$ cat src/rtl/mem_req_arbiter.sv
// Round-robin arbiter that funnels NREQ requesters onto one DRAM request port, one transaction at a time.
// Define MEM_ARB_TIMEOUT_EN to add a watchdog that retires transactions stuck in WAIT.
module mem_req_arbiter #(
  parameter int unsigned NREQ      = 2,
  parameter int unsigned AWIDTH    = 32,
  parameter int unsigned DWIDTH    = 128,
  parameter int unsigned TO_CYCLES = 1024
) (
  input  logic                     clk,
  input  logic                     rst,
  input  logic [NREQ-1:0]          req_wstart_rq,
  input  logic [NREQ*AWIDTH-1:0]   req_win_addr,
  input  logic [NREQ*DWIDTH-1:0]   req_in_wdata,
  input  logic [NREQ*DWIDTH/8-1:0] req_in_mask,
  output logic [NREQ-1:0]          req_finish_wresp,
  input  logic [NREQ-1:0]          req_rstart_rq,
  input  logic [NREQ*AWIDTH-1:0]   req_rin_addr,
  output logic [DWIDTH-1:0]        req_rdat_m_data,
  output logic [NREQ-1:0]          req_rdat_m_valid,
  output logic [NREQ-1:0]          req_finish_mrd,
  output logic                     m_wstart_rq,
  output logic [AWIDTH-1:0]        m_win_addr,
  output logic [DWIDTH-1:0]        m_in_wdata,
  output logic [DWIDTH/8-1:0]      m_in_mask,
  input  logic                     m_finish_wresp,
  output logic                     m_rstart_rq,
  output logic [AWIDTH-1:0]        m_rin_addr,
  input  logic [DWIDTH-1:0]        m_rdat_m_data,
  input  logic                     m_rdat_m_valid,
  input  logic                     m_finish_mrd,
  output logic                     busy,
  output logic [2:0]               owner,
  output logic                     overrun_err,
  output logic                     timeout_err,
  input  logic                     err_clr
);

  localparam int unsigned MWIDTH = DWIDTH / 8;
  localparam int unsigned IW     = (NREQ > 1) ? $clog2(NREQ) : 1;

  if (NREQ < 1 || NREQ > 8 || TO_CYCLES < 2) begin : g_bad_param
    $error("mem_req_arbiter: NREQ must be 1..8 and TO_CYCLES at least 2");
  end

  typedef enum logic [2:0] {IDLE, WISSUE, WWAIT, RISSUE, RWAIT} state_t;

  state_t state, state_nxt;

  logic [NREQ-1:0]   wpend, rpend;
  logic [AWIDTH-1:0] waddr [NREQ];
  logic [DWIDTH-1:0] wdata [NREQ];
  logic [MWIDTH-1:0] wmask [NREQ];
  logic [AWIDTH-1:0] raddr [NREQ];

  logic [IW-1:0]   rr, cur;
  logic [IW-1:0]   idx_c, gidx_c;
  logic            found_c, gwrite_c, grant_c;
  logic            wdone_c, rdone_c, beat_ok_c, to_hit_c, ovr_evt_c;
  logic [NREQ-1:0] wclr_c, rclr_c, beat_c;
  logic [NREQ-1:0] wfree_c, rfree_c, wacc_c, racc_c;

  // Round-robin search from rr upward with wrap; write wins over read within a requester.
  always_comb begin
    found_c  = 1'b0;
    gidx_c   = '0;
    gwrite_c = 1'b0;
    idx_c    = rr;
    for (int k = 0; k < int'(NREQ); k++) begin
      if (!found_c && (wpend[idx_c] || rpend[idx_c])) begin
        found_c  = 1'b1;
        gidx_c   = idx_c;
        gwrite_c = wpend[idx_c];
      end
      idx_c = (idx_c == IW'(NREQ - 1)) ? '0 : idx_c + 1'b1;
    end
  end

  assign grant_c   = (state == IDLE) && found_c;
  assign wdone_c   = (state == WWAIT) && (m_finish_wresp || to_hit_c);
  assign rdone_c   = (state == RWAIT) && (m_finish_mrd || to_hit_c);
  assign beat_ok_c = m_rdat_m_valid && (state == RISSUE || state == RWAIT);

  // Per-requester completion and beat routing to the current owner.
  always_comb begin
    wclr_c = '0;
    rclr_c = '0;
    beat_c = '0;
    for (int i = 0; i < int'(NREQ); i++) begin
      wclr_c[i] = wdone_c && (cur == IW'(i));
      rclr_c[i] = rdone_c && (cur == IW'(i));
      beat_c[i] = beat_ok_c && (cur == IW'(i));
    end
  end

  // A slot completing this cycle counts as free, so a same-cycle start is accepted.
  assign wfree_c   = ~wpend | wclr_c;
  assign rfree_c   = ~rpend | rclr_c;
  assign wacc_c    = req_wstart_rq & wfree_c;
  assign racc_c    = req_rstart_rq & rfree_c;
  assign ovr_evt_c = |(req_wstart_rq & ~wfree_c) || |(req_rstart_rq & ~rfree_c);

  always_comb begin
    state_nxt = state;
    case (state)
      IDLE:    if (found_c) state_nxt = gwrite_c ? WISSUE : RISSUE;
      WISSUE:  state_nxt = WWAIT;
      WWAIT:   if (wdone_c) state_nxt = IDLE;
      RISSUE:  state_nxt = RWAIT;
      RWAIT:   if (rdone_c) state_nxt = IDLE;
      default: state_nxt = IDLE;
    endcase
  end

  // Request slots.
  always_ff @(posedge clk or posedge rst) begin
    if (rst) begin
      wpend <= '0;
      rpend <= '0;
      for (int i = 0; i < int'(NREQ); i++) begin
        waddr[i] <= '0;
        wdata[i] <= '0;
        wmask[i] <= '0;
        raddr[i] <= '0;
      end
    end else begin
      wpend <= (wpend & ~wclr_c) | wacc_c;
      rpend <= (rpend & ~rclr_c) | racc_c;
      for (int i = 0; i < int'(NREQ); i++) begin
        if (wacc_c[i]) begin
          waddr[i] <= req_win_addr[i*AWIDTH +: AWIDTH];
          wdata[i] <= req_in_wdata[i*DWIDTH +: DWIDTH];
          wmask[i] <= req_in_mask[i*MWIDTH +: MWIDTH];
        end
        if (racc_c[i]) raddr[i] <= req_rin_addr[i*AWIDTH +: AWIDTH];
      end
    end
  end

  // FSM state and registered outputs.
  always_ff @(posedge clk or posedge rst) begin
    if (rst) begin
      state            <= IDLE;
      rr               <= '0;
      cur              <= '0;
      owner            <= '0;
      busy             <= 1'b0;
      m_wstart_rq      <= 1'b0;
      m_rstart_rq      <= 1'b0;
      m_win_addr       <= '0;
      m_in_wdata       <= '0;
      m_in_mask        <= '0;
      m_rin_addr       <= '0;
      req_finish_wresp <= '0;
      req_finish_mrd   <= '0;
      req_rdat_m_valid <= '0;
      req_rdat_m_data  <= '0;
      overrun_err      <= 1'b0;
    end else begin
      state            <= state_nxt;
      busy             <= (state_nxt != IDLE);
      m_wstart_rq      <= (state_nxt == WISSUE);
      m_rstart_rq      <= (state_nxt == RISSUE);
      req_finish_wresp <= wclr_c;
      req_finish_mrd   <= rclr_c;
      req_rdat_m_valid <= beat_c;
      if (beat_ok_c) req_rdat_m_data <= m_rdat_m_data;
      if (grant_c) begin
        cur   <= gidx_c;
        owner <= 3'(gidx_c);
        if (gwrite_c) begin
          m_win_addr <= waddr[gidx_c];
          m_in_wdata <= wdata[gidx_c];
          m_in_mask  <= wmask[gidx_c];
        end else begin
          m_rin_addr <= raddr[gidx_c];
        end
      end
      if (wdone_c || rdone_c) rr <= (cur == IW'(NREQ - 1)) ? '0 : cur + 1'b1;
      overrun_err <= ovr_evt_c || (overrun_err && !err_clr);
    end
  end

`ifdef MEM_ARB_TIMEOUT_EN
  logic [15:0] to_cnt;
  logic        to_evt_c;

  // Counter sits at 0 while idle, so it reads k on the k-th cycle after the issue pulse.
  assign to_hit_c = (state == WWAIT || state == RWAIT) && (to_cnt == 16'(TO_CYCLES - 1));
  assign to_evt_c = to_hit_c && !((state == WWAIT) ? m_finish_wresp : m_finish_mrd);

  always_ff @(posedge clk or posedge rst) begin
    if (rst) begin
      to_cnt      <= '0;
      timeout_err <= 1'b0;
    end else begin
      to_cnt      <= (state == IDLE) ? '0 : to_cnt + 16'd1;
      timeout_err <= to_evt_c || (timeout_err && !err_clr);
    end
  end
`else
  assign to_hit_c    = 1'b0;
  assign timeout_err = 1'b0;
`endif

endmodule

$ cat config.mk
export PLATFORM = asap7
export DESIGN_NAME = mem_req_arbiter
export DESIGN_NICKNAME = d
export VERILOG_FILES = /design/src/rtl/mem_req_arbiter.sv
export SDC_FILE = /design/constraint.sdc
export NUM_CORES = 1
export LEC_CHECK = 0
export BUFFER_PORTS_ARGS = -buffer_cell BUFx4_ASAP7_75t_R
export CORE_MARGIN = 1.5
export CORE_UTILIZATION = 56
export CORNER = WC
export DETAILED_ROUTE_END_ITERATION = 6
export PLACE_DENSITY = 0.93
export REMOVE_ABC_BUFFERS = 1
export SYNTH_ARGS = -nofsm -noshare
export SYNTH_HDL_FRONTEND = slang
export SYNTH_SLANG_ARGS = --single-unit
$ cat constraint.sdc
# times in ps, capacitances in fF
create_clock -name clk -period 5510 [get_ports clk]
set_clock_uncertainty 20 [all_clocks]
set_input_delay 1102 -clock clk [delete_from_list [all_inputs] [get_ports clk]]
set_output_delay 1102 -clock clk [all_outputs]
set_load 5 [all_outputs]
# Word-level counts from Yosys, hierarchy flattened
# Index checks and enable logic that the tools add are counted.
# totals
regBits	771
in_bits	554
output_inout_bits	350
elab_cells	114
# op_classes
addsub	2
n_lt_le_gt_ge	3
n_eq_ne	6
muxes	33
n_bitwise	19
n_reduce_logical	26
# op_table
operator	count
$mux W128	3
$mux W32	6
$mux W16	3
$mux W1	16
$pmux W3 S5	1
$and A2 B2 Y2	6
$logic_and A1 B1 Y1	12
$not A2 Y2	6
$eq A3 B2 Y1 const B	3
$mux W3	3
$or A2 B2 Y2	4
$eq A3 B1 Y1 const B	2
$logic_or A1 B1 Y1	6
$lt A1 B2 Y1 const B	2
$reduce_and A2 Y1	2
$reduce_or A2 Y1	2
$eq A3 B3 Y1 const B	1
$logic_not A3 Y1	1
$reduce_bool A3 Y1	1
$add A1 B1 Y1 const B	2
$ge A2 B2 Y1 const B	1
$logic_not A1 Y1	2
$mux W2	1
$not A1 Y1	2
$not A1 Y2	1

# Logic depth before layout (Yosys ltp)
# Gate-level depths: netlist of the first run.
# logic_depth
word_depth	11
ltp_mapped	9
ltp_nobuf	6

# Worst setup path after synthesis of the first run
# No wires, ideal clock.
# synth_timing
path_type	input port to flip-flop
start	input port m_finish_wresp
end	register wmask[17] (netlist bit)
setup_time_ps	34.1
arrival_time_ps	1349.2
required_time_ps	5455.9
slack_ps	4106.7
path_stages	7
path_buffers	3
cell_sequence	AND5x2 > OAI21x1 > BUFx6f > BUFx3 > BUFx4f > NAND2x1 > OA21x2
# synth_between
elab_chain_len	4
# synth_lines
item	line_no	source
start, declared	25	input logic m_finish_wresp,
$logic_and A1 B1 Y1	79	assign wdone_c = (state == WWAIT) && (m_finish_wresp || to_hit_c);
$logic_and A1 B1 Y1	89	wclr_c[i] = wdone_c && (cur == IW'(i));
$or A2 B2 Y2	96	assign wfree_c = ~wpend | wclr_c;
$and A2 B2 Y2	98	assign wacc_c = req_wstart_rq & wfree_c;
end signal, assigned by index	132	wmask[i] <= req_in_mask[i*MWIDTH +: MWIDTH];
end, declared	52	logic [MWIDTH-1:0] wmask [NREQ];
# Every way passes these cells.
# A chain may end at the register's enable or synchronous reset.

# Worst setup path in the final report of the first run
# layout_timing
start	input port m_finish_wresp
end	register wmask[3] (netlist bit)
# layout_between
elab_chain_len	4
# layout_lines
item	line_no	source
$logic_and A1 B1 Y1	79	
$logic_and A1 B1 Y1	89	
via wclr_c[1]	59	logic [NREQ-1:0] wclr_c, rclr_c, beat_c;
$or A2 B2 Y2	96	
$and A2 B2 Y2	98	
# The timed path passes the listed nets, and every way through them passes these cells.

==> results.txt, run 1 <==
The number of maximum-capacitance violations is 0. The routed length on M3 came out at 5.94 mm. The peak fanout along the critical path came out at 84. The detailed-route via count came out at 36513. For this run, design rule violations remaining after detail routing come to 0. Synthesis produced 3318 cells. Measured against its own limit, the worst slew margin works out to -0.0282. The final hold violation count came to 0. Grouping stages by cell kind, the critical path spends the most delay in buffers and inverters. After routing the design area is 652 sq um. The row count is 112. The number of standard cells in the final layout excluding fillers came out at 5168.

Measured in cells, the most critical reg-to-reg path has a length of 7. The time the final worst path needs with I/O delays and setup is 1775 ps. The number of buffers added by the clock tree synthesis step came out at 43. The number of buffers inserted by post-CTS setup repair is 0. STA classifies the critical path endpoint as a flip-flop. The via density per instance came out at 7.07. The number of fill cells in the layout is 3657. On the critical path, the stage with the largest delay is an instance of BUFx5_ASAP7_75t_R. The power spent charging and discharging nets is 0.000284 W. The transition time at the pin with the least slew margin came out at 329 ps. Summing all multi-input logic gate instances after layout gives 188 sq um. The count of cell types in the netlist came out at 30. The worst path required time came out at 5592 ps.

STA classifies the critical path startpoint as a primary input. Setup violations remaining at the end of the flow were counted as 0. The sequential group share of total power came out at 0.380. The achievable clock frequency is 563 MHz. By startpoint and endpoint, the worst setup path is classified as primary input to flip-flop. In this design, the critical path's most frequently occurring cell is BUFx5_ASAP7_75t_R. The worst register-to-register path ends at wmask[3]. The die covers 1110 sq um. TritonCTS built the clock tree. Relative to the synthesized area, the layout overhead comes to 26.3%. The run finished, with violations left. The vertical extent of the die came out at 33.4 microns.

The number of logic stages on the critical path including buffering is 7. The placed standard-cell area is 634 sq um. The net switching share of the total power is 0.374.

For this design the static power due to leakage is 6140 nW. The synthesized design contains 771 register bits. For this block, wires on M2 add up to 3.71 mm. The post-synthesis instance area is 516 sq um. The buffer levels on the longest clock path is 3.

The post-cts repair resize count came out at 0. The tightest min-delay check is of the flip-flop to flip-flop type. The via count of the first global-routing pass came to 33332. The count of nets left with antenna violations after detail routing is 0. Following the worst setup path forward leads to its endpoint at wmask[3]. Among all flip-flop cells after synthesis, the most frequent one is DFFASRHQNx1_ASAP7_75t_R.

The global-route wire length before repair came out at 19.9 mm. The share of total power in the clock network is 0.125. The total count of max-transition violations in the final report came out at 17. The critical path buffer and inverter count came out at 4.

The HPWL after detailed placement came out at 10.1 mm. For this run, the post-layout net count is 5410. The proportion of synthesized flip-flops having asynchronous set or reset came out at 1.00. The aggregate global routing overflow is 0.

Before antenna repair, the detailed router went through 4 iterations. The width of the die is 33.4 microns. The post-placement setup slack came out at 3647 ps. The number of port buffers came out at 900. The combined global-route utilization of all metal layers came out at 0.142. The number of levels in the clock H-tree came out at 2. The part of the Yosys area used for sequential elements is 0.566. The area used by sequential logic in the layout came out at 292 sq um.

The post-synthesis average cell area came out at 0.156 sq um. Data arrives at the worst endpoint at 1857 ps. The cell area power density came out at 1170 nW/um^2.

After detailed routing, the average wire length per cell comes to 2.61 microns. The fraction of layout instances using a drive strength above 1 came out at 0.367. The reg-to-reg setup timing slack came out at 4567 ps.

The count of routing violations after the opening detailed-route iteration is 1242. The biggest cell delay along the critical path is 146 ps. The final reports fail on slew limit.

The root cell of the clock tree is BUFx8_ASAP7_75t_R. The starting density of the core is 0.563. In this run the standard cell core region covers 918 sq um. Walking the worst path, the cells encountered are BUFx4, AND5x2, OAI21x1, BUFx5, BUFx6f, BUFx5, OA21x2. The overall routed net length is 13.5 mm. The total of hold buffers inserted after clock tree synthesis came out at 0.

The least setup slack across all paths after layout came out at 3735 ps. CTS saw 771 sinks. The worst IR drop on VDD came out at 0.524 mV. The combinational share of power came out at 0.495.

At the end of routability-driven placement, the weighted congestion stood at 0.597. The internal power of the cells is 0.000470 W. The post-route fraction of the period consumed by the critical path came out at 0.322.

Summed over all nets, wire length on M4 after detailed routing comes to 2.49 mm. The number of warnings issued by yosys is 1. Tracing the worst setup path back leads to its startpoint at m_finish_wresp. The later-pin clock latency in the skew report is 143 ps.

The number of placed instances with taps included is 5092. 0 antenna diodes ended up in the layout. Adding up every negative setup slack in the final design gives 0 ps. Setup repair after global routing left no endpoint under its margin. During I/O placement, the number of pins put on the boundary was 904. The reg-to-reg startpoint is state[1]. The clock-pin slew reported for the worst setup and hold paths after clock tree synthesis is 28 ps.

The largest net degree at the start of global routing is 105.
sequential cells by signal, summed over array words and instances, names as in the netlist, 16 cells and up:
| signal | count |
|---|---|
| wdata | 256 |
| m_in_wdata | 128 |
| m_rin_addr | 32 |
| m_win_addr | 32 |
| m_in_mask | 16 |
| req_rdat_m_data | 128 |
| wmask | 32 |
| waddr | 64 |
| raddr | 64 |
tightest hold or removal path, delay by kind of cell (launching register included):
| family | cells | cell delay, ps |
|---|---|---|
| flops | 1 | 91 |
| compound gates | 2 | 48 |
layout make-up:
type                    instances  area share
multi-input cells            1967       0.288
clock buffers                  60      0.0246
repair buffers                941       0.148
inverters                     358      0.0242
tie cells                     774      0.0519
well taps                     281      0.0126
flip-flops and latches        771       0.448
clock inverters                16     0.00257
worst min-delay path by stage:
stage / startpoint / endpoint / slack (ps) / cells after the start
after floorplan: raddr[0] / raddr[0] / 79 / 2
after global placement: raddr[2] / raddr[2] / 81 / 2
after detailed placement: wdata[87] / wdata[87] / 82 / 2
after CTS: wmask[6] / wmask[6] / 82 / 2
after global routing: wdata[56] / wdata[56] / 84 / 2
final: waddr[45] / m_win_addr[13] / 81 / 2
power groups by stage:
stage                     Combinational, W  Clock (W)  Sequential [W]
after floorplan                   0.000352          0        0.000291
after global placement            0.000368          0        0.000288
after detailed placement          0.000374          0        0.000289
after CTS                         0.000376  0.0000949        0.000288
after global routing              0.000392  0.0000987        0.000292
final                             0.000376  0.0000949        0.000289
layer usage:
| layer | track usage | vias to the layer above | part of all wire |
|---|---|---|---|
| M1 | - | 12712 | - |
| M2 | 0.311 | 19393 | 0.28 |
| M3 | 0.256 | 3627 | 0.44 |
| M4 | 0.0684 | 765 | 0.18 |
| M5 | 0.0780 | 14 | 0.098 |
| M6 | 0 | 2 | 0.0010 |
| M7 | 0 | - | 0 |
logic make-up (layout without fill, tap and decap cells):
| kind of cell | Yosys count | in the layout | synth area share |
|---|---|---|---|
| other cells | 2 | 774 | 0.000169 |
| flops | 771 | 771 | 0.566 |
| compound gates | 980 | 980 | 0.194 |
| buf+inv | 578 | 1375 | 0.0703 |
| simple gates | 987 | 987 | 0.169 |
cells in the final DEF, fill, tap and decap left out, types with 2 or more instances in the layout:
| cell | instances |
|---|---|
| AO21x1_ASAP7_75t_R | 213 |
| AOI21x1_ASAP7_75t_R | 208 |
| BUFx10_ASAP7_75t_R | 8 |
| INVx4_ASAP7_75t_R | 5 |
| OR2x2_ASAP7_75t_R | 5 |
| INVx6_ASAP7_75t_R | 2 |
| INVx3_ASAP7_75t_R | 9 |
| BUFx4_ASAP7_75t_R | 900 |
| BUFx2_ASAP7_75t_R | 10 |
| BUFx16f_ASAP7_75t_R | 40 |
| TIEHIx1_ASAP7_75t_R | 771 |
| BUFx3_ASAP7_75t_R | 5 |
| AND5x2_ASAP7_75t_R | 4 |
| TIELOx1_ASAP7_75t_R | 3 |
| INVx1_ASAP7_75t_R | 354 |
| AND3x1_ASAP7_75t_R | 2 |
| AND2x2_ASAP7_75t_R | 209 |
| BUFx6f_ASAP7_75t_R | 7 |
| BUFx5_ASAP7_75t_R | 24 |
| INVx2_ASAP7_75t_R | 2 |
| NAND2x1_ASAP7_75t_R | 547 |
| DFFASRHQNx1_ASAP7_75t_R | 771 |
| OAI21x1_ASAP7_75t_R | 5 |
| OA21x2_ASAP7_75t_R | 549 |
| BUFx8_ASAP7_75t_R | 7 |
| NOR2x1_ASAP7_75t_R | 215 |
metrics by stage:
stage / hold WS, ps / util / total power [W]
after floorplan: 79.3 / - / 0.000643
after detailed placement: 81.6 / 0.691 / 0.000663
after CTS: 82.1 / 0.710 / 0.000758
after global placement: 81.0 / 0.691 / 0.000656
final: 80.8 / 0.710 / 0.000760
after global routing: 84.0 / 0.710 / 0.000782
cells in the mapped netlist, types with 2 or more instances:
library cell,instances,share of area
DFFASRHQNx1_ASAP7_75t_R,771,0.57
BUFx6f_ASAP7_75t_R,18,0.0051
BUFx3_ASAP7_75t_R,44,0.0075
AND2x2_ASAP7_75t_R,209,0.035
NAND2x1_ASAP7_75t_R,547,0.093
INVx1_ASAP7_75t_R,355,0.030
AND5x2_ASAP7_75t_R,4,0.0023
INVx2_ASAP7_75t_R,2,0.00023
AND3x1_ASAP7_75t_R,2,0.00034
NOR2x1_ASAP7_75t_R,215,0.036
BUFx2_ASAP7_75t_R,139,0.020
BUFx12f_ASAP7_75t_R,12,0.0061
AO21x1_ASAP7_75t_R,214,0.036
OAI21x1_ASAP7_75t_R,5,0.0011
BUFx4f_ASAP7_75t_R,7,0.0016
OR2x2_ASAP7_75t_R,5,0.00085
OA21x2_ASAP7_75t_R,549,0.11
AOI21x1_ASAP7_75t_R,208,0.047
No activity file was read; power rests on OpenSTA's default activity.
==> inputs of run 2 (changes only) <==
--- a/config.mk
+++ b/config.mk
@@ -5,12 +5,13 @@
 export SDC_FILE = /design/constraint.sdc
 export NUM_CORES = 1
 export LEC_CHECK = 0
+export ABC_AREA = 1
 export BUFFER_PORTS_ARGS = -buffer_cell BUFx4_ASAP7_75t_R
 export CORE_MARGIN = 1.5
-export CORE_UTILIZATION = 56
+export CORE_UTILIZATION = 51
 export CORNER = WC
 export DETAILED_ROUTE_END_ITERATION = 6
-export PLACE_DENSITY = 0.93
+export PLACE_DENSITY = 0.89
 export REMOVE_ABC_BUFFERS = 1
 export SYNTH_ARGS = -nofsm -noshare
 export SYNTH_HDL_FRONTEND = slang
==> constraint.sdc (replaced) <==
# times in ps, capacitances in fF
create_clock -name clk -period 1550 [get_ports clk]
set_clock_uncertainty 20 [all_clocks]
set_input_delay 310 -clock clk [delete_from_list [all_inputs] [get_ports clk]]
set_output_delay 310 -clock clk [all_outputs]
set_load 5 [all_outputs]
==> run 2 against run 1 <==
Compared with the run above: the flow now finishes without violations; worst setup slack got worse by 3200 ps; global-route usage fell by 0.87 points; die area is 20% higher; non-clock buffer count up 30; synthesized cell count increased by 13%; flip-flop and latch count did not move; via count up 11%; clock-buffer cell count grew 8; largest cell class unchanged.
==> results.txt, run 2 <==
The final hold violation count was 0 (unchanged). The number of I/O pins came to 904 (unchanged). Most frequent cells in the layout: BUFx4_ASAP7_75t_R (900), DFFASRHQNx1_ASAP7_75t_R (771), TIEHIx1_ASAP7_75t_R (771) (unchanged). The overall routed net length was 15.3 mm (was 13.5 mm). Run status: finished, final reports clean (was finished, violations left). The vertical extent of the die is 36.6 microns (was 33.4 microns). The number of buffers added by the clock tree synthesis step came out at 44 (was 43). The row count is 123 (was 112). The weighted congestion at the end of routability-driven global placement came to 0.608 (was 0.597). The reg-to-reg startpoint is rr (was state[1]). The number of standard cells in the final layout excluding fillers is 5587 (was 5168). The worst IR drop on VDD is 2.24 mV (was 0.524 mV). The diode insertion count for antenna repair came out at 0 (unchanged).

The most used cell along the critical path was BUFx6f_ASAP7_75t_R (was BUFx5_ASAP7_75t_R). The total count of max-transition violations in the final report is 0 (was 17). The length of the first detailed-routing pass in iterations came out at 4 (unchanged). The number of port buffers was 900 (unchanged). The buffer levels on the longest clock path is 3 (unchanged).

The detailed-route via count came to 40694 (was 36513). The worst hold margin came out at 76.8 ps (was 80.8 ps). The clock-pin slew reported for the worst setup and hold paths after clock tree synthesis is 24 ps (was 28 ps). The time the final worst path needs with I/O delays and setup came out at 1038 ps. The post-cts repair resize count is 0 (unchanged).

The cell area power density was 3880 nW/um^2 (was 1170 nW/um^2). The peak fanout along the critical path came to 71 (was 84). The total number of clock tree sinks came out at 771 (unchanged). The later-pin clock latency in the skew report came to 148 ps (was 143 ps).

The worst relative slew slack came out at 0.0553 (was -0.0282). The root cell of the clock tree was BUFx8_ASAP7_75t_R (unchanged). The flip-flop count of the largest register, all copies and words added is 256 (unchanged). The combined global-route utilization of all metal layers came to 0.133 (was 0.142). The most frequent standard cell in the layout excluding fill and tap cells is BUFx4_ASAP7_75t_R (unchanged).

The average wire per standard cell is 2.74 microns (was 2.61 microns). The post-synthesis register bit count came out at 771 (unchanged). The post-synthesis average cell area is 0.153 sq um (was 0.156 sq um). The total of hold buffers inserted after clock tree synthesis is 0 (unchanged). The cell with the biggest individual delay on the critical path was DFFASRHQNx1_ASAP7_75t_R (was BUFx5_ASAP7_75t_R).

The type of the most critical hold path was flip-flop to flip-flop (unchanged). The worst setup path startpoint was rr (was m_finish_wresp). The library cell with the highest instance count after synthesis is DFFASRHQNx1_ASAP7_75t_R (unchanged). The launching element type of the critical path is a flip-flop (was primary input). The post-placement setup slack is 626 ps (was 3647 ps). The via count of the first global-routing pass came out at 36606 (was 33332). The area of the placeable core is 1110 sq um (was 918 sq um). The proportion of synthesized flip-flops having asynchronous set or reset is 1.00 (unchanged).

The area overhead of the layout relative to synthesis came out at 23.4% (was 26.3%). The most common flop cell mapped by yosys is DFFASRHQNx1_ASAP7_75t_R (unchanged). The TritonCTS clock tree was built (unchanged). In the finished design, the share of the clock period the worst path needs comes to 0.670. The number of buffers inserted by post-CTS setup repair came out at 0 (unchanged). The final setup violation count came out at 0 (unchanged).

The starting density of the core was 0.517 (was 0.563). Top cells by area in the synthesized netlist: DFFASRHQNx1_ASAP7_75t_R (51%), AOI21x1_ASAP7_75t_R (13%), OA21x2_ASAP7_75t_R (6.3%) (was DFFASRHQNx1_ASAP7_75t_R (57%), OA21x2_ASAP7_75t_R (11%), NAND2x1_ASAP7_75t_R (9.3%)). The number of fill cells in the layout came out at 4896 (was 3657). The count of nets left with antenna violations after detail routing came to 0 (unchanged). The fraction of layout instances using a drive strength above 1 is 0.270 (was 0.367). The achievable clock frequency came out at 964 MHz.

The biggest cell delay along the critical path was 158 ps (was 146 ps). The global-route wire length before repair was 22.6 mm (was 19.9 mm). The via density per instance is 7.28 (was 7.07). The number of maximum-capacitance violations is 0 (unchanged). The post-synthesis instance area was 575 sq um (was 516 sq um).

The leakage power is 6590 nW (was 6140 nW). The worst path required time came to 1651 ps (was 5592 ps). The count of routing violations after the opening detailed-route iteration is 1004 (was 1242).

The largest area contributor in the synthesized netlist is DFFASRHQNx1_ASAP7_75t_R (unchanged). The top-area cell type share of the netlist area is 0.508 (was 0.566). The total die area is 1340 sq um (was 1110 sq um). The kind of critical path is flip-flop to flip-flop (was primary input to flip-flop).

The gate count after technology mapping is 3756 (was 3318). The number of levels in the clock H-tree is 2 (unchanged). The start point of the worst min-delay path is m_in_wdata[40] (was waddr[45]). The share of synthesized cell area in full adder, half adder and majority cells came out at 0 (unchanged). The HPWL after detailed placement was 11.3 mm (was 10.1 mm). The register name with the most flops is wdata (unchanged). The post-synthesis compound-gate area fraction is 0.239 (was 0.194). The largest net degree at the start of global routing came out at 95 (was 105).

The arrival time of the worst setup path came out at 1139 ps (was 1857 ps). The least setup slack across all paths after layout came out at 512 ps (was 3735 ps). The number of remaining DRC errors is 0 (unchanged). Top Registers: wdata x256, m_in_wdata x128, req_rdat_m_data x128 (unchanged). Cell-by-cell listing of the critical path: INVx5, NAND2x1, AND2x2, OAI21x1, BUFx5, BUFx6f, AND2x4, BUFx6f, AOI21x1 (was BUFx4, AND5x2, OAI21x1, BUFx5, BUFx6f, BUFx5, OA21x2). The number of placed instances with taps included is 5510 (was 5092). The number of warnings issued by yosys is 1 (unchanged).

The core utilization of the finished layout came out at 0.638 (was 0.710). The part of the Yosys area used for sequential elements came out at 0.508 (was 0.566). The width of the die is 36.6 microns (was 33.4 microns).

The combinational family with the most area after synthesis was compound AO/OA/AOI/OAI gates (unchanged). Leading cell types by count after synthesis: DFFASRHQNx1_ASAP7_75t_R (771), AOI21x1_ASAP7_75t_R (628), INVx1_ASAP7_75t_R (488), NAND2x1_ASAP7_75t_R (368), OA21x2_ASAP7_75t_R (354) (was DFFASRHQNx1_ASAP7_75t_R (771), OA21x2_ASAP7_75t_R (549), NAND2x1_ASAP7_75t_R (547), INVx1_ASAP7_75t_R (355), NOR2x1_ASAP7_75t_R (215)). Unrepaired setup endpoints after global routing: no (unchanged). The critical path buffer and inverter count came out at 4 (unchanged). The count of cell types in the netlist is 28 (was 30). The transition time at the pin with the least slew margin came out at 302 ps (was 329 ps). The xor and xnor area share after synthesis is 0 (unchanged). The sort of element at the end of the critical path is a flip-flop (unchanged). The cell family contributing the most delay on the critical path is buffers and inverters (unchanged). The area share of and/or/nand/nor cells after synthesis is 0.170 (was 0.169). The aggregate global routing overflow came out at 0 (unchanged). The total number of nets in the final design is 5803 (was 5410).
[run 2: cell types whose count changed after synthesis, moves of 54 or more]
cell and change:
AND2x2_ASAP7_75t_R -202, AO21x1_ASAP7_75t_R -83, AOI21x1_ASAP7_75t_R +420, BUFx2_ASAP7_75t_R +54, INVx1_ASAP7_75t_R +133, NAND2x1_ASAP7_75t_R -179, NOR2x1_ASAP7_75t_R +126, NOR3x1_ASAP7_75t_R +208
OA21x2_ASAP7_75t_R -195, OAI21x1_ASAP7_75t_R +135
[run 2: path summary, 6_finish.rpt]
check | end | slack [ps] | cells past startpoint
min | m_in_wdata[40] | 77 | 3
max in group asynchronous | wdata[36] | 882 | 5
max | m_win_addr[17] | 512 | 9
min reg2reg | m_in_wdata[40] | 77 | 3
max reg2reg | m_win_addr[17] | 512 | 9
min in group asynchronous | wdata[182] | 204 | 2
[run 2: power breakdown]
group	leakage [nW]	switching [W]	total (W)	internal, W
combinational	4220	0.000834	0.00146	0.000619
clock	373	0.000161	0.000341	0.000180
sequential	1990	0.000156	0.000958	0.000800
total	6590	0.00115	0.00276	0.00160
[run 2: per-stage QoR]
stage               total power [W]  instance area (sq um)  setup TNS (ps)
CTS                         0.00276                    710               0
global route                0.00285                    710               0
detailed placement          0.00242                    691               0
global placement            0.00239                    691               0
finish                      0.00276                    710               0
floorplan                   0.00227                    583        -2196990
[run 2: logic make-up after synthesis]
kind of cell	after synthesis
AO/OA/AOI/OAI	1257
buffers and inverters	788
flip-flops	771
other	2
AND/OR/NAND/NOR	938
[run 2: layout make-up]
cell class | instances | area, sq um | area share
sequential | 771 | 292 | 0.412
multi-input combinational | 2195 | 235 | 0.332
timing repair buffer | 971 | 99.5 | 0.140
tie | 774 | 33.9 | 0.0477
inverter | 492 | 21.8 | 0.0308
clock buffer | 68 | 17.0 | 0.0239
tap | 308 | 8.98 | 0.0126
clock inverter | 8 | 1.25 | 0.00177
[run 2: worst reg2reg max path: cells and delay by family (launching register included)]
family / cells / stage delay (ps)
buffers and inverters: 4 / 427
and+or+nand+nor: 3 / 285
DFF: 1 / 158
AOI/OAI and AO/OA: 2 / 122
[run 2: per-layer routing]
| metal | track usage | wire [microns] |
|---|---|---|
| M2 | 0.292 | 4420 |
| M3 | 0.256 | 7110 |
| M4 | 0.0793 | 3080 |
| M5 | 0.0342 | 684 |
| M6 | 0.000454 | 13 |
| M7 | 0 | 0 |
==> inputs of run 3 (changes only) <==
--- a/config.mk
+++ b/config.mk
@@ -8,10 +8,10 @@
 export ABC_AREA = 1
 export BUFFER_PORTS_ARGS = -buffer_cell BUFx4_ASAP7_75t_R
 export CORE_MARGIN = 1.5
-export CORE_UTILIZATION = 51
+export CORE_UTILIZATION = 57
 export CORNER = WC
 export DETAILED_ROUTE_END_ITERATION = 6
-export PLACE_DENSITY = 0.89
+export PLACE_DENSITY = 0.93
 export REMOVE_ABC_BUFFERS = 1
 export SYNTH_ARGS = -nofsm -noshare
 export SYNTH_HDL_FRONTEND = slang
==> constraint.sdc (replaced) <==
# times in ps, capacitances in fF
create_clock -name clk -period 1050 [get_ports clk]
set_clock_uncertainty 20 [all_clocks]
set_input_delay 210 -clock clk [delete_from_list [all_inputs] [get_ports clk]]
set_output_delay 210 -clock clk [all_outputs]
set_load 5 [all_outputs]
==> run 3 against run 2 <==
Compared with the run above: the flow now finishes with violations (slew limit); routed wire length up 1.4%; critical path depth unchanged; final cell count up 0.16%; combinational power up 47%; register-to-register slack worse by 250 ps; clock power up 52%; total power up 48%; flip-flop and latch count unchanged; critical path type unchanged; largest cell class unchanged.
==> results.txt, run 3 (synthesized netlist as in run 2, its figures left out) <==
The worst setup path startpoint is rr (unchanged). The number of levels in the clock H-tree came out at 2 (unchanged). The worst hold margin came to 76.6 ps (was 76.8 ps).

The cell area power density is 5750 nW/um^2 (was 3880 nW/um^2). The post-cts repair resize count is 0 (unchanged). The combined global-route utilization of all metal layers is 0.151 (was 0.133). The buffer levels on the longest clock path is 3 (unchanged). The fraction of layout instances using a drive strength above 1 came out at 0.273 (was 0.270).

Most frequent cells in the layout: BUFx4_ASAP7_75t_R (900), DFFASRHQNx1_ASAP7_75t_R (771), TIEHIx1_ASAP7_75t_R (771) (unchanged). The clock-pin slew reported for the worst setup and hold paths after clock tree synthesis came to 25 ps (was 24 ps). The diode insertion count for antenna repair came out at 0 (unchanged). The total die area came out at 1210 sq um (was 1340 sq um). The root cell of the clock tree was BUFx8_ASAP7_75t_R (unchanged). The worst path required time is 1132 ps (was 1651 ps). The transition time at the pin with the least slew margin is 323 ps (was 302 ps). The count of nets left with antenna violations after detail routing came to 0 (unchanged).

The time the final worst path needs with I/O delays and setup was 792 ps (was 1038 ps). The cell with the biggest individual delay on the critical path is DFFASRHQNx1_ASAP7_75t_R (unchanged). The arrival time of the worst setup path is 874 ps (was 1139 ps). The critical register-to-register path endpoint is m_win_addr[17] (unchanged). The via density per instance is 7.38 (was 7.28).

The most frequent standard cell in the layout excluding fill and tap cells is BUFx4_ASAP7_75t_R (unchanged). The number of maximum-capacitance violations was 0 (unchanged). The worst relative slew slack was -0.00968 (was 0.0553).

The kind of critical path is flip-flop to flip-flop (unchanged). The number of buffers inserted by post-CTS setup repair is 0 (unchanged). The number of cells on the worst reg-to-reg path is 9 (unchanged). The placed standard-cell area is 693 sq um (was 691 sq um). The most used cell along the critical path was AOI21x1_ASAP7_75t_R (was BUFx6f_ASAP7_75t_R). The worst IR drop on VDD came out at 3.16 mV (was 2.24 mV). The global-route layer with the greatest usage is M2 (unchanged).

The length of the first detailed-routing pass in iterations came to 4 (unchanged). The flip-flop count of the largest register, all copies and words added is 256 (unchanged). Cell-by-cell listing of the critical path: INVx5, NAND2x2, NAND2x2, AND2x2, AOI21x1, BUFx3, BUFx5, AOI21x1, AOI21x1 (was INVx5, NAND2x1, AND2x2, OAI21x1, BUFx5, BUFx6f, AND2x4, BUFx6f, AOI21x1). The total number of clock tree sinks came out at 771 (unchanged). The final reports fail on slew limit. The total number of nets in the final design is 5823 (was 5803). The largest net degree at the start of global routing is 95 (unchanged). The register name with the most flops was wdata (unchanged). The average wire per standard cell was 2.77 microns (was 2.74 microns). The post-route fraction of the period consumed by the critical path is 0.754 (was 0.670).

The total of hold buffers inserted after clock tree synthesis came out at 0 (unchanged). The final hold violation count came to 0 (unchanged). The total count of max-transition violations in the final report came to 12 (was 0).

The starting density of the core is 0.574 (was 0.517). Unrepaired setup endpoints after global routing: no (unchanged). The weighted congestion at the end of routability-driven global placement is 0.597 (was 0.608).

The count of routing violations after the opening detailed-route iteration came out at 1074 (was 1004). The global-route wire length before repair came out at 23.0 mm (was 22.6 mm). The area of the placeable core came to 1000 sq um (was 1110 sq um). The M3 global-route usage is 0.289 (was 0.256).

The row count is 117 (was 123). The reg-to-reg setup timing slack came to 258 ps (was 512 ps). The via count of the first global-routing pass was 37477 (was 36606).

Run status: finished, violations left (was finished, final reports clean). The width of the die is 34.8 microns (was 36.6 microns). The later-pin clock latency in the skew report is 144 ps (was 148 ps). The core utilization of the finished layout is 0.709 (was 0.638). The HPWL after detailed placement is 11.6 mm (was 11.3 mm). The number of buffers added by the clock tree synthesis step came to 43 (was 44). The launching element type of the critical path is a flip-flop (unchanged). The type of the most critical hold path is flip-flop to flip-flop (unchanged).

The detailed-route via count came out at 41287 (was 40694). The leakage power came out at 6630 nW (was 6590 nW). Top Registers: wdata x256, m_in_wdata x128, req_rdat_m_data x128 (unchanged). The peak fanout along the critical path was 55 (was 71). The post-route cell area came to 712 sq um (was 710 sq um). The sort of element at the end of the critical path is a flip-flop (unchanged). The number of I/O pins came out at 904 (unchanged). The timing endpoint of the critical path was m_win_addr[17] (unchanged). The area overhead of the layout relative to synthesis is 23.7% (was 23.4%). The M2 layer usage reported by global route was 0.316 (was 0.292).

The number of port buffers is 900 (unchanged). The TritonCTS clock tree is built (unchanged). The global-route M4 utilization came out at 0.0926 (was 0.0793). The vertical extent of the die came out at 34.8 microns (was 36.6 microns). The overall routed net length came out at 15.5 mm (was 15.3 mm). The reg-to-reg startpoint is rr (unchanged).

The achievable clock frequency came to 1260 MHz (was 964 MHz). The final setup violation count was 0 (unchanged). The biggest cell delay along the critical path was 157 ps (was 158 ps).

The aggregate global routing overflow is 0 (unchanged). The number of remaining DRC errors came out at 0 (unchanged).
run 3: cell types whose count changed in the layout (fill, tap and decap cells not counted), sizes merged:
cell	previous run	this run
INV	498	500
BUF	1039	1062
CKINVDC	2	1
run 3: power breakdown:
| group | total [W] | switching [W] | internal [W] |
|---|---|---|---|
| Sequential | 0.00142 | 0.000235 | 0.00118 |
| Clock | 0.000519 | 0.000239 | 0.000279 |
| Combinational | 0.00215 | 0.00124 | 0.000913 |
run 3: area by class of cell:
cell class / instances / area, sq um
sequential: 771 / 292
fill: 4059 / 291
multi-input combinational: 2195 / 235
timing repair buffer: 992 / 101
tie: 774 / 33.9
inverter: 492 / 21.8
clock buffer: 70 / 17.8
tap: 293 / 8.54
clock inverter: 9 / 1.04
run 3: critical path, delay by kind of cell, from the launching register on:
family | cells | cell delay [ps]
compound gates | 3 | 161
simple gates | 3 | 87
buf+inv | 3 | 258
flops | 1 | 157
run 3: how the worst min path moves through the flow:
stage / from / to / slack, ps / cells past startpoint
floorplan: raddr[0] / raddr[0] / 80 / 3
global placement: m_in_wdata[86] / m_in_wdata[86] / 77 / 3
detailed placement: m_in_mask[12] / m_in_mask[12] / 78 / 3
CTS: req_rin_addr[17] / raddr[49] / 71 / 3
global route: req_rin_addr[8] / raddr[40] / 70 / 3
finish: m_in_wdata[58] / m_in_wdata[58] / 77 / 3
run 3: per-stage QoR:
step / cells / setup WS, ps / setup TNS [ps] / power (W)
4_1_cts: 5596 / 280 / 0 / 0.00408
3_3_place_gp: 5517 / 282 / 0 / 0.00352
3_5_place_dp: 5517 / 273 / 0 / 0.00357
2_1_floorplan: 4232 / -2983 / -2758000 / 0.00324
5_1_grt: 5596 / 233 / 0 / 0.00421
6_report: 5596 / 258 / 0 / 0.00409
run 3: layer usage:
layer / up-vias / part of all wire / routed length [microns]
M5: 26 / 0.054 / 836
M3: 4171 / 0.46 / 7210
M6: 8 / 0.0028 / 43
M4: 581 / 0.21 / 3260
M2: 22263 / 0.27 / 4160
M1: 14238 / - / -
M7: - / 0 / 0
